===== src/rtl/slow_tick_rx_pkg.sv =====
// Shared encodings for consumers of divided slow clocks: timer FSM states and
// tick-edge selection codes.
package slow_tick_rx_pkg;

   typedef enum logic [1:0] {
      ST_IDLE   = 2'd0,
      ST_RUN    = 2'd1,
      ST_PAUSED = 2'd2,
      ST_DONE   = 2'd3
   } timer_state_t;

   typedef enum logic [1:0] {
      EDGE_NONE = 2'b00,
      EDGE_RISE = 2'b01,
      EDGE_FALL = 2'b10,
      EDGE_BOTH = 2'b11
   } edge_sel_t;

   // Bit 0 of the select enables rising edges, bit 1 enables falling edges.
   function automatic logic edge_match(input logic [1:0] sel, input logic new_level);
      return new_level ? sel[0] : sel[1];
   endfunction

endpackage


===== src/rtl/slow_tick_rx_level_filter.sv =====
// Synchronizes an asynchronous slow level and accepts a new value only after it
// has differed from the accepted level for STABLE_CYC consecutive cycles.
module level_filter #(
   parameter int SYNC_STAGES = 2,
   parameter int STABLE_CYC  = 4
) (
   input  logic clk_100mhz,
   input  logic rst,
   input  logic slow_clk,
   output logic level,
   output logic changed
);

   localparam int FCW = $clog2(STABLE_CYC + 1);

   logic [SYNC_STAGES-1:0] sync_q;
   logic [FCW-1:0]         filt_cnt;

   always_ff @(posedge clk_100mhz) begin
      if (rst) begin
         sync_q   <= '0;
         filt_cnt <= '0;
         level    <= 1'b0;
         changed  <= 1'b0;
      end else begin
         sync_q  <= {sync_q[SYNC_STAGES-2:0], slow_clk};
         changed <= 1'b0;
         // The cycle that would bring the count to STABLE_CYC accepts the level instead.
         if (sync_q[SYNC_STAGES-1] != level) begin
            if (filt_cnt == FCW'(STABLE_CYC - 1)) begin
               level    <= sync_q[SYNC_STAGES-1];
               filt_cnt <= '0;
               changed  <= 1'b1;
            end else begin
               filt_cnt <= filt_cnt + 1'b1;
            end
         end else begin
            filt_cnt <= '0;
         end
      end
   end

endmodule


===== src/rtl/slow_tick_rx.sv =====
// Receives a divided slow clock as data, turns its accepted edges into ticks and
// drives a loadable countdown timer from them.
module slow_tick_rx
   import slow_tick_rx_pkg::*;
#(
   parameter int SYNC_STAGES = 2,
   parameter int STABLE_CYC  = 4,
   parameter int CNT_W       = 10
) (
   input  logic             clk_100mhz,
   input  logic             rst,
   input  logic             slow_clk,
   input  logic [1:0]       edge_sel,
   input  logic             load,
   input  logic [CNT_W-1:0] load_val,
   input  logic             start,
   input  logic             pause,
   output logic             level,
   output logic             tick,
   output logic [CNT_W-1:0] remaining,
   output logic             running,
   output logic             expired
);

   logic         changed;
   logic         armed;
   timer_state_t state;

   level_filter #(
      .SYNC_STAGES(SYNC_STAGES),
      .STABLE_CYC (STABLE_CYC)
   ) u_filter (
      .clk_100mhz(clk_100mhz),
      .rst       (rst),
      .slow_clk  (slow_clk),
      .level     (level),
      .changed   (changed)
   );

   // The first acceptance after reset only arms, so an idle-high input never ticks.
   always_ff @(posedge clk_100mhz) begin
      if (rst) begin
         armed <= 1'b0;
         tick  <= 1'b0;
      end else begin
         tick <= 1'b0;
         if (changed) begin
            armed <= 1'b1;
            tick  <= armed & edge_match(edge_sel, level);
         end
      end
   end

   always_ff @(posedge clk_100mhz) begin
      if (rst) begin
         state     <= ST_IDLE;
         remaining <= '0;
         running   <= 1'b0;
         expired   <= 1'b0;
      end else begin
         expired <= 1'b0;
         if (load) begin
            state     <= ST_IDLE;
            remaining <= load_val;
            running   <= 1'b0;
         end else begin
            case (state)
               ST_IDLE: begin
                  if (start && remaining != '0) begin
                     state   <= ST_RUN;
                     running <= 1'b1;
                  end
               end
               ST_RUN: begin
                  if (pause) begin
                     state <= ST_PAUSED;
                  end else if (tick) begin
                     if (remaining == CNT_W'(1)) begin
                        remaining <= '0;
                        expired   <= 1'b1;
                        state     <= ST_DONE;
                        running   <= 1'b0;
                     end else if (remaining != '0) begin
                        remaining <= remaining - 1'b1;
                     end
                  end
               end
               ST_PAUSED: begin
                  if (!pause) state <= ST_RUN;
               end
               ST_DONE: begin
                  running <= 1'b0;
               end
               default: begin
                  state   <= ST_IDLE;
                  running <= 1'b0;
               end
            endcase
         end
      end
   end

endmodule


===== config.mk =====
export PLATFORM = asap7
export DESIGN_NAME = slow_tick_rx
export DESIGN_NICKNAME = d
export VERILOG_FILES = /design/src/rtl/slow_tick_rx_pkg.sv /design/src/rtl/slow_tick_rx_level_filter.sv /design/src/rtl/slow_tick_rx.sv
export SDC_FILE = /design/constraint.sdc
export NUM_CORES = 1
export LEC_CHECK = 0
export BUFFER_PORTS_ARGS = -buffer_cell BUFx2_ASAP7_75t_R
export CAP_MARGIN = 25
export CORE_MARGIN = 1
export CORE_UTILIZATION = 45
export CORNER = TC
export CTS_CLUSTER_DIAMETER = 30
export DETAILED_ROUTE_END_ITERATION = 6
export GPL_TIMING_DRIVEN = 0
export HOLD_SLACK_MARGIN = 8.0
export PLACE_DENSITY_LB_ADDON = 0.05
export REMOVE_ABC_BUFFERS = 1
export SYNTH_ARGS = -nofsm -noshare
export SYNTH_HDL_FRONTEND = slang
export SYNTH_SLANG_ARGS = --single-unit

===== constraint.sdc =====
# times in ps, capacitances in fF
create_clock -name clk_100mhz -period 560 [get_ports clk_100mhz]
set_input_delay 112 -clock clk_100mhz [delete_from_list [all_inputs] [get_ports clk_100mhz]]
set_output_delay 112 -clock clk_100mhz [all_outputs]
set_load 10 [all_outputs]

Word-level counts from Yosys, hierarchy flattened
Index checks and enable logic that the tools add are counted.
Storage, ports and cells
  logic and storage cells: 68
  register bits after elaboration: 23
  output and inout port bits: 14
Cells by class
  add/sub/neg operators: 2
  muxes and demuxes: 20
  equal/unequal tests: 14
  reduce and logical (&&, ||, !) cells: 17
  bitwise operators: 5
Operators with widths (count)
  two-way mux 10 bit: 6
  inequality test 2 bit, second input constant: 6
  equality test 10 x 1 -> 1 bit, second input constant: 1
  two-way mux 2 bit: 5
  AND reduction 5 bit: 2
  nonzero test 10 bit: 1
  subtractor 10 x 1 -> 10 bit, second input constant: 1
  nonzero test 3 bit: 3
  two-way mux 1 bit: 7
  inequality test 3 bit, second input constant: 2
  one-hot mux 2 bit (3 select lines): 1
  OR reduction 2 bit: 3
  OR reduction 5 bit: 1
  equality test 2 bit, second input constant: 2
  NOT 1 bit: 4
  AND reduction 4 bit: 1
  nonzero test 2 bit: 2
  adder 3 x 1 -> 3 bit, second input constant: 1
  equality test 3 x 2 -> 1 bit, second input constant: 1
  one-hot mux 1 bit (3 select lines): 1
  OR reduction 3 bit: 1
  equality test 2 x 1 -> 1 bit, second input constant: 1
  logical NOT 2 bit: 1
  AND reduction 2 bit: 1
  3 further kinds: 3

Longest topological paths before layout
Gate-level depths: netlist (run 1).
  depth after elaboration: 7
  depth in mapped cells: 7
  gate-level depth less buffers: 5

Modules after synthesis
From an unflattened synthesis (run 1), not the netlist that was laid out.
Unflattened totals
  cell total of the unflattened synthesis: 153
  area, all modules: 19.421 sq um
By module, submodules not included
  slow_tick_rx: seq. area each 4.666 sq um, instances 1, cells an instance 129, area each 15.732 sq um
  level_filter: seq. area each 2.041 sq um, instances 1, cells an instance 24, area each 3.689 sq um

Least setup slack after synthesis (run 1)
OpenSTA, ideal clock, no wires.
  kind: input-to-reg
  start point: input pause
  end point: register remaining[8]
  setup slack: 275.7 ps
  data required time: 546.0 ps
  path buffers: 1
  data arrival time: 270.2 ps
  cell stages on the path: 6
  cells stage by stage: NOR2x1 AND3x2 AND3x1 BUFx6f AND5x1 OR3x2
On the way
  cells in the longest elaborated chain, start to end: 2
Ends and longest elaborated chain
  start: declaration: RTL line slow_tick_rx.sv:17  | input logic pause,
  inequality test 2 bit (no line)
  AND reduction 4 bit (no line)
  end signal: assignment: RTL line slow_tick_rx.sv:64  | remaining <= load_val;
  end signal: assignment: RTL line slow_tick_rx.sv:84  | remaining <= remaining - 1'b1;
  end: declaration: RTL line slow_tick_rx.sv:20  | output logic [CNT_W-1:0] remaining,
Every way passes these cells.
A chain may end at the register's enable or synchronous reset.

Worst setup path after layout (run 1)
  start point: register remaining[0]
  end point: output remaining[0]
No word-level cell between the ends.

==> run summary, run 1 <==
length of routed wiring on M2: 133 microns
post-detail-place hpwl: 258 microns
Die W: 8.34 microns
critical path peak fanout: 4
TNS Setup: 0 ps
crit start category: flop
max_slew headroom: 0.717
grt ovf: 0
DIE AREA: 69.5 sq um
Final Cell Area: 21.8 sq um
Final Routed Wirelength: 329 microns
clock latency on the worst-skew pair: 51 ps
commonest non-fill, non-tap cell in the layout: BUFx2
wire per inst: 1.52 microns
PostCTS Resize Cnt: 0
R2R Setup Slk: 274 ps
H-tree level count: 1
dominant cells by area after synthesis: DFFHQNx1 37%, AND3x1 6.3%, INVx1 5.3%
Final Hold Fails: 0
routed vias/inst: 5.94
post-place instance area: 21.1 sq um
vias in the first global route: 1271
GPL Wtd Cong: 0.495
DIE HEIGHT: 8.34 microns
Pleak: 17.8 nW
IO Pins: 32
Hold/Removal Path Class: flop to flop
Sink Count: 23
status: completed
Post-Synthesis Cells: 142
area occupied by multi-input gates: 9.83 sq um
Cell Area, Synth: 18.1 sq um
TritonCTS clock tree: done
Post-CTS Repair Setup Buffers: 0
reg2reg start: remaining[4]$_SDFFE_PP0P_
# diodes: 0
Rows: 23
M4 WL: 28 microns
fillers: 225
global-route total usage across every layer: 0.0617
Slew @ Worst Pin: 90.6 ps
launch point of the worst path: remaining[0]$_SDFFE_PP0P_
Hold-fix buffers, CTS: 0
CP Capture Point: remaining[0]
# DRC: 0
Req. time, crit path: 448 ps
R2R depth: 5
total number of vias: 1290
M3 WL post-DR: 152 microns
crit end category: primary output
Core Area: 38.9 sq um
most frequent cells in the layout: 34 x BUFx2, 23 x DFFHQNx1, 22 x INVx1
CTS Buffer Depth: 2
library cells used by synthesis: 28
number of synthesized register bits: 23
Crit Reg-Reg Endpoint: remaining[3]$_SDFFE_PP0P_
Tcrit/Tclk final: 0.554
post-layout util: 0.559
DRT Pass-1 Iters: 4
Worst IR Drop VDD: 1.81 mV
Critical Path AT: 198 ps
Buffers on Ports: 31
Initial Util: 0.465
pin count of the biggest net entering global routing: 19
sequential area share after synthesis: 0.371
first-pass GRT wire length: 547 microns
min-delay src: u_filter.sync_q[0]$_SDFF_PP0_
fmax: 3220 MHz
register area: 6.71 sq um
max-slew violations: 0
min Tclk post-route: 310 ps
CTS buffer count: 3
RSZ-0062 raised after global routing: no
DR iter-0 viols: 29
P per Cell Area: 5280 nW/um^2
share of layout cells above drive strength 1: 0.386
antenna-violating nets left: 0
Avg Cell Area, Syn: 0.127 sq um
Ys Warns: 1
clk slew on worst S/H paths: 42 ps
Syn-to-layout area delta: 20.3%
final setup fails: 0
Final Skew: 5.66 ps
Nets: 190
Synth top area share: 0.371
Max-cap violations: 0
Synth area leader: DFFHQNx1
WS Path Type: flop to primary output
CTS root buf: BUFx2
[through the flow]
| step | power [mW] | std cells | hold WS (ps) | worst slack [ps] |
|---|---|---|---|---|
| floorplan | 0.0716 | 136 | 47.7 | 271 |
| global placement | 0.0776 | 213 | 49.2 | 227 |
| detailed placement | 0.0779 | 213 | 50.3 | 225 |
| CTS | 0.116 | 217 | 49.4 | 246 |
| global route | 0.118 | 217 | 50.7 | 238 |
| finish | 0.115 | 217 | 48.7 | 250 |
[synthesized netlist by cell type]
master and instances:
DFFHQNx1 23, INVx1 22, AND3x1 13, AND2x2 10, NAND2x1 9, AOI21x1 6
OA211x2 6, OR3x1 6, AO21x1 5, NOR2x1 5, OA21x2 5, BUFx2 4
AO221x1 3, AOI211x1 3, OR4x1 3, AND4x2 2, AND5x1 2, BUFx6f 2
NAND3x1 2, XNOR2x2 2, XOR2x2 2, AND3x2 1, AND4x1 1, AND5x2 1
NAND2x2 1, NOR3x1 1, OAI21x1 1, OR3x2 1
[where the power goes]
group          total [mW]  internal [mW]  switching [mW]
combinational      0.0233        0.00956          0.0138
sequential         0.0522         0.0500         0.00222
clock              0.0393         0.0232          0.0161
total               0.115         0.0828          0.0321
[registers in the layout (all words and copies together), names as in the netlist]
signal	count
state	2
tick	1
u_filter.filt_cnt	3
armed	1
u_filter.changed	1
remaining	10
running	1
expired	1
u_filter.level	1
u_filter.sync_q	2
[area by class of cell]
cell class | count | area share
flip-flops and latches | 23 | 0.308
well taps | 46 | 0.0617
repair buffers | 31 | 0.104
clock buffers | 4 | 0.0302
multi-input cells | 91 | 0.452
inverters | 22 | 0.0442
[per-layer routing]
layer	GRT usage	vias to the layer above	part of all wire
M3	0.120	62	0.46
M1	-	544	-
M5	0.0210	0	0.046
M6	0	0	0
M7	0	-	0
M4	0.0242	18	0.085
M2	0.136	666	0.40
[worst min path at each step]
stage	end	slack, ps	cells past startpoint
final	u_filter.sync_q[1]$_SDFF_PP0_	49	1
after global routing	u_filter.sync_q[1]$_SDFF_PP0_	51	1
after CTS	u_filter.sync_q[1]$_SDFF_PP0_	49	1
after detailed placement	u_filter.sync_q[1]$_SDFF_PP0_	50	1
after global placement	u_filter.sync_q[1]$_SDFF_PP0_	49	1
after floorplan	u_filter.sync_q[1]$_SDFF_PP0_	48	1
[cells by family after synthesis]
group                  share of synthesized area
AND/OR/NAND/NOR                            0.319
AO/OA/AOI/OAI                              0.190
buffers and inverters                     0.0855
flip-flops                                 0.371
XOR/XNOR                                  0.0355
[worst max-delay path: stages (launching register included)]
cell	delay, ps
DFFHQNx1	75
INVx1	29
BUFx2	44
(Power assumes the default switching activity.)
==> inputs of run 2 (changes only) <==
- clock period: 560 -> 270 ps (I/O delays scaled with it)
==> run summary, run 2 (synthesis results as in run 1) <==
Core Area: 38.9 sq um (unchanged)
Slew @ Worst Pin: 91.0 ps (+0.343 ps)
Max-cap violations: 0 (unchanged)
fmax: 3780 MHz
Tcrit/Tclk final: 0.981
IO Pins: 32 (unchanged)
Reg with most FFs: remaining
Worst IR Drop VDD: 3.77 mV (+110%)
TNS Setup: 0 ps (unchanged)
Sink Count: 23 (unchanged)
Final Routed Wirelength: 330 microns (+0.30%)
Final Cell Area: 21.9 sq um (+0.60%)
Nets: 191 (+0.53%)
commonest non-fill, non-tap cell in the layout: BUFx2
TritonCTS clock tree: done
WS Path Type: flop to flop
post-place instance area: 21.1 sq um (unchanged)
clk slew on worst S/H paths: 44 ps (about the same)
CTS buffer count: 3 (unchanged)
CTS Buffer Depth: 2 (unchanged)
H-tree level count: 1 (unchanged)
first-pass GRT wire length: 548 microns (+0.18%)
R2R depth: 5 (unchanged)
Clk network pwr share: 0.341 (about the same)
Comb power frac: 0.206 (+0.003)
DRT Pass-1 Iters: 4 (unchanged)
antenna-violating nets left: 0 (unchanged)
Initial Util: 0.465 (unchanged)
R2R Setup Slk: 5 ps (-269 ps)
# DRC: 0 (unchanged)
Rows: 23 (unchanged)
Crit Reg-Reg Endpoint: remaining[3]$_SDFFE_PP0P_
post-detail-place hpwl: 258 microns (unchanged)
Critical Path AT: 316 ps (+117 ps)
# diodes: 0 (unchanged)
min-delay src: slow_clk
max-slew violations: 0 (unchanged)
critical path peak fanout: 7 (+3)
Pwr Total: 0.239 mW (+110%)
Final Hold Fails: 0 (unchanged)
Die W: 8.34 microns (unchanged)
worst slack, placed: -11.9 ps (-237 ps)
crit end category: flop
Final Skew: 5.44 ps (-0.218 ps)
DIE HEIGHT: 8.34 microns (unchanged)
GPL Wtd Cong: 0.495 (unchanged)
vias in the first global route: 1275 (+0.31%)
Hold/Removal Path Class: input port to flop
clock latency on the worst-skew pair: 51 ps (about the same)
final worst slack: 5.23 ps (-244 ps)
total number of vias: 1300 (+0.78%)
Flop pwr share: 0.453 (-0.002)
cell internal pwr: 0.172 mW (+110%)
worst hold slack: 14.9 ps (-33.8 ps)
min Tclk post-route: 265 ps
max_slew headroom: 0.716 (-0.00107)
launch point of the worst path: remaining[4]$_SDFFE_PP0P_
share of layout cells above drive strength 1: 0.407 (+0.0210)
global-route total usage across every layer: 0.0619 (+0.000220)
RSZ-0062 raised after global routing: no
Pleak: 18.1 nW (+1.7%)
CP Capture Point: remaining[3]$_SDFFE_PP0P_
max reg flops: 10 (unchanged)
Hold-fix buffers, CTS: 0 (unchanged)
routed vias/inst: 5.96 (+0.31%)
top flop regs: remaining: 10 flops, u_filter.filt_cnt: 3 flops
Syn-to-layout area delta: 21.0%
Buffers on Ports: 31 (unchanged)
grt ovf: 0 (unchanged)
DR iter-0 viols: 35 (+21%)
CTS root buf: BUFx2
final setup fails: 0 (unchanged)
crit start category: flop
Req. time, crit path: 321 ps (-127 ps)
pin count of the biggest net entering global routing: 19 (unchanged)
DIE AREA: 69.5 sq um (unchanged)
reg2reg start: remaining[4]$_SDFFE_PP0P_
Sw Pwr: 0.0665 mW (+110%)
wire per inst: 1.51 microns (-0.16%)
Sw Ratio: 0.279 (-0.000580)
status: completed
most frequent cells in the layout: 34 x BUFx2, 22 x INVx1, 22 x DFFHQNx1
P per Cell Area: 10900 nW/um^2 (+110%)
-- run 2: changes by cell type in the layout (fill, tap and decap cells not counted), sizes merged --
cell / before / now
BUF: 35 / 36
-- run 2: through the flow --
stage,utilization,cells
2_1_floorplan,-,136
3_3_place_gp,0.542,213
3_5_place_dp,0.542,213
4_1_cts,0.562,218
5_1_grt,0.563,218
6_report,0.563,218
-- run 2: cell type report --
type	instances	area (sq um)
Multi-Input combinational cell	91	9.86
Tap cell	46	1.34
Inverter	22	0.962
Timing Repair Buffer	32	2.35
Fill cell	233	17.0
Clock buffer	4	0.656
Sequential cell	23	6.72
-- run 2: metal layers --
metal  GRT usage  vias up  wire length (microns)
M6             0        0                      0
M4        0.0242       18                     27
M1             -      546                      -
M7             0        -                      0
M2         0.138      681                    134
M3         0.120       55                    152
M5        0.0210        0                     15
-- run 2: critical path, cell delays in order, from the launching register on --
cell and delay, ps:
DFFHQNx2 83, AND4x2 42, NAND3x1 34, NAND2x1 22, OR4x1 47, OA211x2 35
-- run 2: timing repair --
item,in CTS,in global routing
setup buffers,1,0
gates resized for setup,2,1
setup endpoints to repair,8,1
-- run 2: power by group through the flow --
stage | Clock [mW] | Sequential, mW | Combinational (mW)
final | 0.0815 | 0.108 | 0.0492
after global routing | 0.0850 | 0.108 | 0.0512
after CTS | 0.0826 | 0.108 | 0.0495
after detailed placement | 0 | 0.113 | 0.0485
after global placement | 0 | 0.113 | 0.0482
after floorplan | 0 | 0.112 | 0.0363
-- run 2: worst min path at each step --
stage	endpoint	slack [ps]	cells past startpoint
2_1_floorplan	u_filter.sync_q[1]$_SDFF_PP0_	48	1
3_5_place_dp	u_filter.sync_q[1]$_SDFF_PP0_	50	1
4_1_cts	u_filter.sync_q[0]$_SDFF_PP0_	14	2
6_report	u_filter.sync_q[0]$_SDFF_PP0_	15	2
5_1_grt	u_filter.sync_q[0]$_SDFF_PP0_	10	2
3_3_place_gp	u_filter.sync_q[1]$_SDFF_PP0_	49	1
==> inputs of run 3 (changes only) <==
- BUFFER_PORTS_ARGS: -buffer_cell BUFx2_ASAP7_75t_R -> -buffer_cell BUFx4_ASAP7_75t_R
==> run summary, run 3 (synthesis results as in run 1) <==
Sw Pwr: 0.0665 mW (about the same)
H-tree level count: 1 (unchanged)
top flop regs: remaining: 10 flops, u_filter.filt_cnt: 3 flops
Core Area: 38.9 sq um (unchanged)
most frequent cells in the layout: 31 x BUFx4, 22 x INVx1, 22 x DFFHQNx1
min Tclk post-route: 265 ps (+0.320 ps)
final setup fails: 0 (unchanged)
status: completed
max reg flops: 10 (unchanged)
CTS buffer count: 3 (unchanged)
Nets: 191 (unchanged)
P per Cell Area: 10700 nW/um^2 (-2.2%)
cell internal pwr: 0.177 mW (+2.5%)
crit start category: flop
IO Pins: 32 (unchanged)
DIE AREA: 69.5 sq um (unchanged)
Final Routed Wirelength: 336 microns (+1.8%)
TritonCTS clock tree: done
clock latency on the worst-skew pair: 50 ps (about the same)
total number of vias: 1364 (+4.9%)
Tcrit/Tclk final: 0.982 (+0.00119)
vias in the first global route: 1366 (+7.1%)
Final Hold Fails: 0 (unchanged)
clk slew on worst S/H paths: 43 ps (about the same)
Flop pwr share: 0.445 (-0.008)
grt ovf: 0 (unchanged)
launch point of the worst path: remaining[4]$_SDFFE_PP0P_
pin count of the biggest net entering global routing: 19 (unchanged)
# DRC: 0 (unchanged)
global-route total usage across every layer: 0.0636 (+0.00175)
worst slack, placed: -13.3 ps (-1.39 ps)
antenna-violating nets left: 0 (unchanged)
RSZ-0062 raised after global routing: no
Final Cell Area: 22.8 sq um (+4.1%)
WS Path Type: flop to flop
worst hold slack: 22.5 ps (+7.69 ps)
GPL Wtd Cong: 0.496 (+0.22%)
Hold/Removal Path Class: input port to flop
Final Skew: 5.14 ps (-0.302 ps)
final worst slack: 4.91 ps (-0.320 ps)
wire per inst: 1.54 microns (+1.8%)
crit end category: flop
Sw Ratio: 0.274 (-0.00505)
Req. time, crit path: 321 ps (about the same)
Worst IR Drop VDD: 4.26 mV (+13%)
commonest non-fill, non-tap cell in the layout: BUFx4
Comb power frac: 0.221 (+0.015)
Slew @ Worst Pin: 86.1 ps (-4.92 ps)
Reg with most FFs: remaining
R2R Setup Slk: 5 ps (about the same)
Sink Count: 23 (unchanged)
DR iter-0 viols: 30 (-14%)
Buffers on Ports: 31 (unchanged)
CTS Buffer Depth: 2 (unchanged)
post-place instance area: 22.0 sq um (+4.3%)
Critical Path AT: 316 ps (about the same)
fmax: 3770 MHz (-0.12%)
TNS Setup: 0 ps (unchanged)
Crit Reg-Reg Endpoint: remaining[3]$_SDFFE_PP0P_
Syn-to-layout area delta: 26.0%
routed vias/inst: 6.26 (+4.9%)
fillers: 224 (-3.9%)
critical path peak fanout: 7 (unchanged)
reg2reg start: remaining[4]$_SDFFE_PP0P_
Max-cap violations: 0 (unchanged)
share of layout cells above drive strength 1: 0.407 (unchanged)
Rows: 23 (unchanged)
Clk network pwr share: 0.334 (-0.007)
post-detail-place hpwl: 260 microns (+0.85%)
Initial Util: 0.465 (unchanged)
# diodes: 0 (unchanged)
CP Capture Point: remaining[3]$_SDFFE_PP0P_
DIE HEIGHT: 8.34 microns (unchanged)
max_slew headroom: 0.731 (+0.0154)
Pleak: 20.0 nW (+11%)
CTS root buf: BUFx2
Die W: 8.34 microns (unchanged)
R2R depth: 5 (unchanged)
DRT Pass-1 Iters: 4 (unchanged)
max-slew violations: 0 (unchanged)
first-pass GRT wire length: 567 microns (+3.5%)
[run 3: power by group through the flow]
| stage | clock network [mW] | registers [mW] | logic, mW |
|---|---|---|---|
| floorplan | 0 | 0.112 | 0.0363 |
| global placement | 0 | 0.113 | 0.0525 |
| detailed placement | 0 | 0.113 | 0.0530 |
| CTS | 0.0824 | 0.108 | 0.0540 |
| global route | 0.0857 | 0.108 | 0.0558 |
| finish | 0.0813 | 0.108 | 0.0537 |
[run 3: through the flow]
step / instances / utilization / power, mW
finish: 218 / 0.586 / 0.243
CTS: 218 / 0.586 / 0.245
global route: 218 / 0.586 / 0.250
detailed placement: 213 / 0.566 / 0.166
global placement: 213 / 0.566 / 0.165
floorplan: 136 / - / 0.149
[run 3: worst min-delay path by stage]
stage	depth (start not counted)	from	slack, ps	to
after floorplan	1	u_filter.sync_q[0]$_SDFF_PP0_	48	u_filter.sync_q[1]$_SDFF_PP0_
after global placement	1	u_filter.sync_q[0]$_SDFF_PP0_	49	u_filter.sync_q[1]$_SDFF_PP0_
after detailed placement	1	u_filter.sync_q[0]$_SDFF_PP0_	49	u_filter.sync_q[1]$_SDFF_PP0_
after CTS	2	slow_clk	21	u_filter.sync_q[0]$_SDFF_PP0_
after global routing	2	slow_clk	18	u_filter.sync_q[0]$_SDFF_PP0_
final	2	slow_clk	23	u_filter.sync_q[0]$_SDFF_PP0_
[run 3: worst max-delay path: stages (launching register included)]
cell and delay, ps:
DFFHQNx2 83, AND4x2 42, NAND3x1 35, NAND2x1 23, OR4x1 47, OA211x2 35
[run 3: cell type report]
type / instances / area, sq um / area share
timing repair buffer: 32 / 3.25 / 0.143
inverter: 22 / 0.962 / 0.0422
tap: 46 / 1.34 / 0.0589
clock buffer: 4 / 0.656 / 0.0288
multi-input combinational: 91 / 9.86 / 0.433
sequential: 23 / 6.72 / 0.295
[run 3: routing by layer]
metal,track usage,wire (microns)
M2,0.135,126
M3,0.130,162
M4,0.0224,31
M5,0.0216,15
M6,0,0
M7,0,0
[run 3: repair_timing]
| item | in CTS | in global routing |
|---|---|---|
| setup buffers | 1 | 0 |
| setup endpoints to repair | 8 | 0 |
| gates resized for setup | 3 | 0 |
| hold buffers | 0 | 0 |
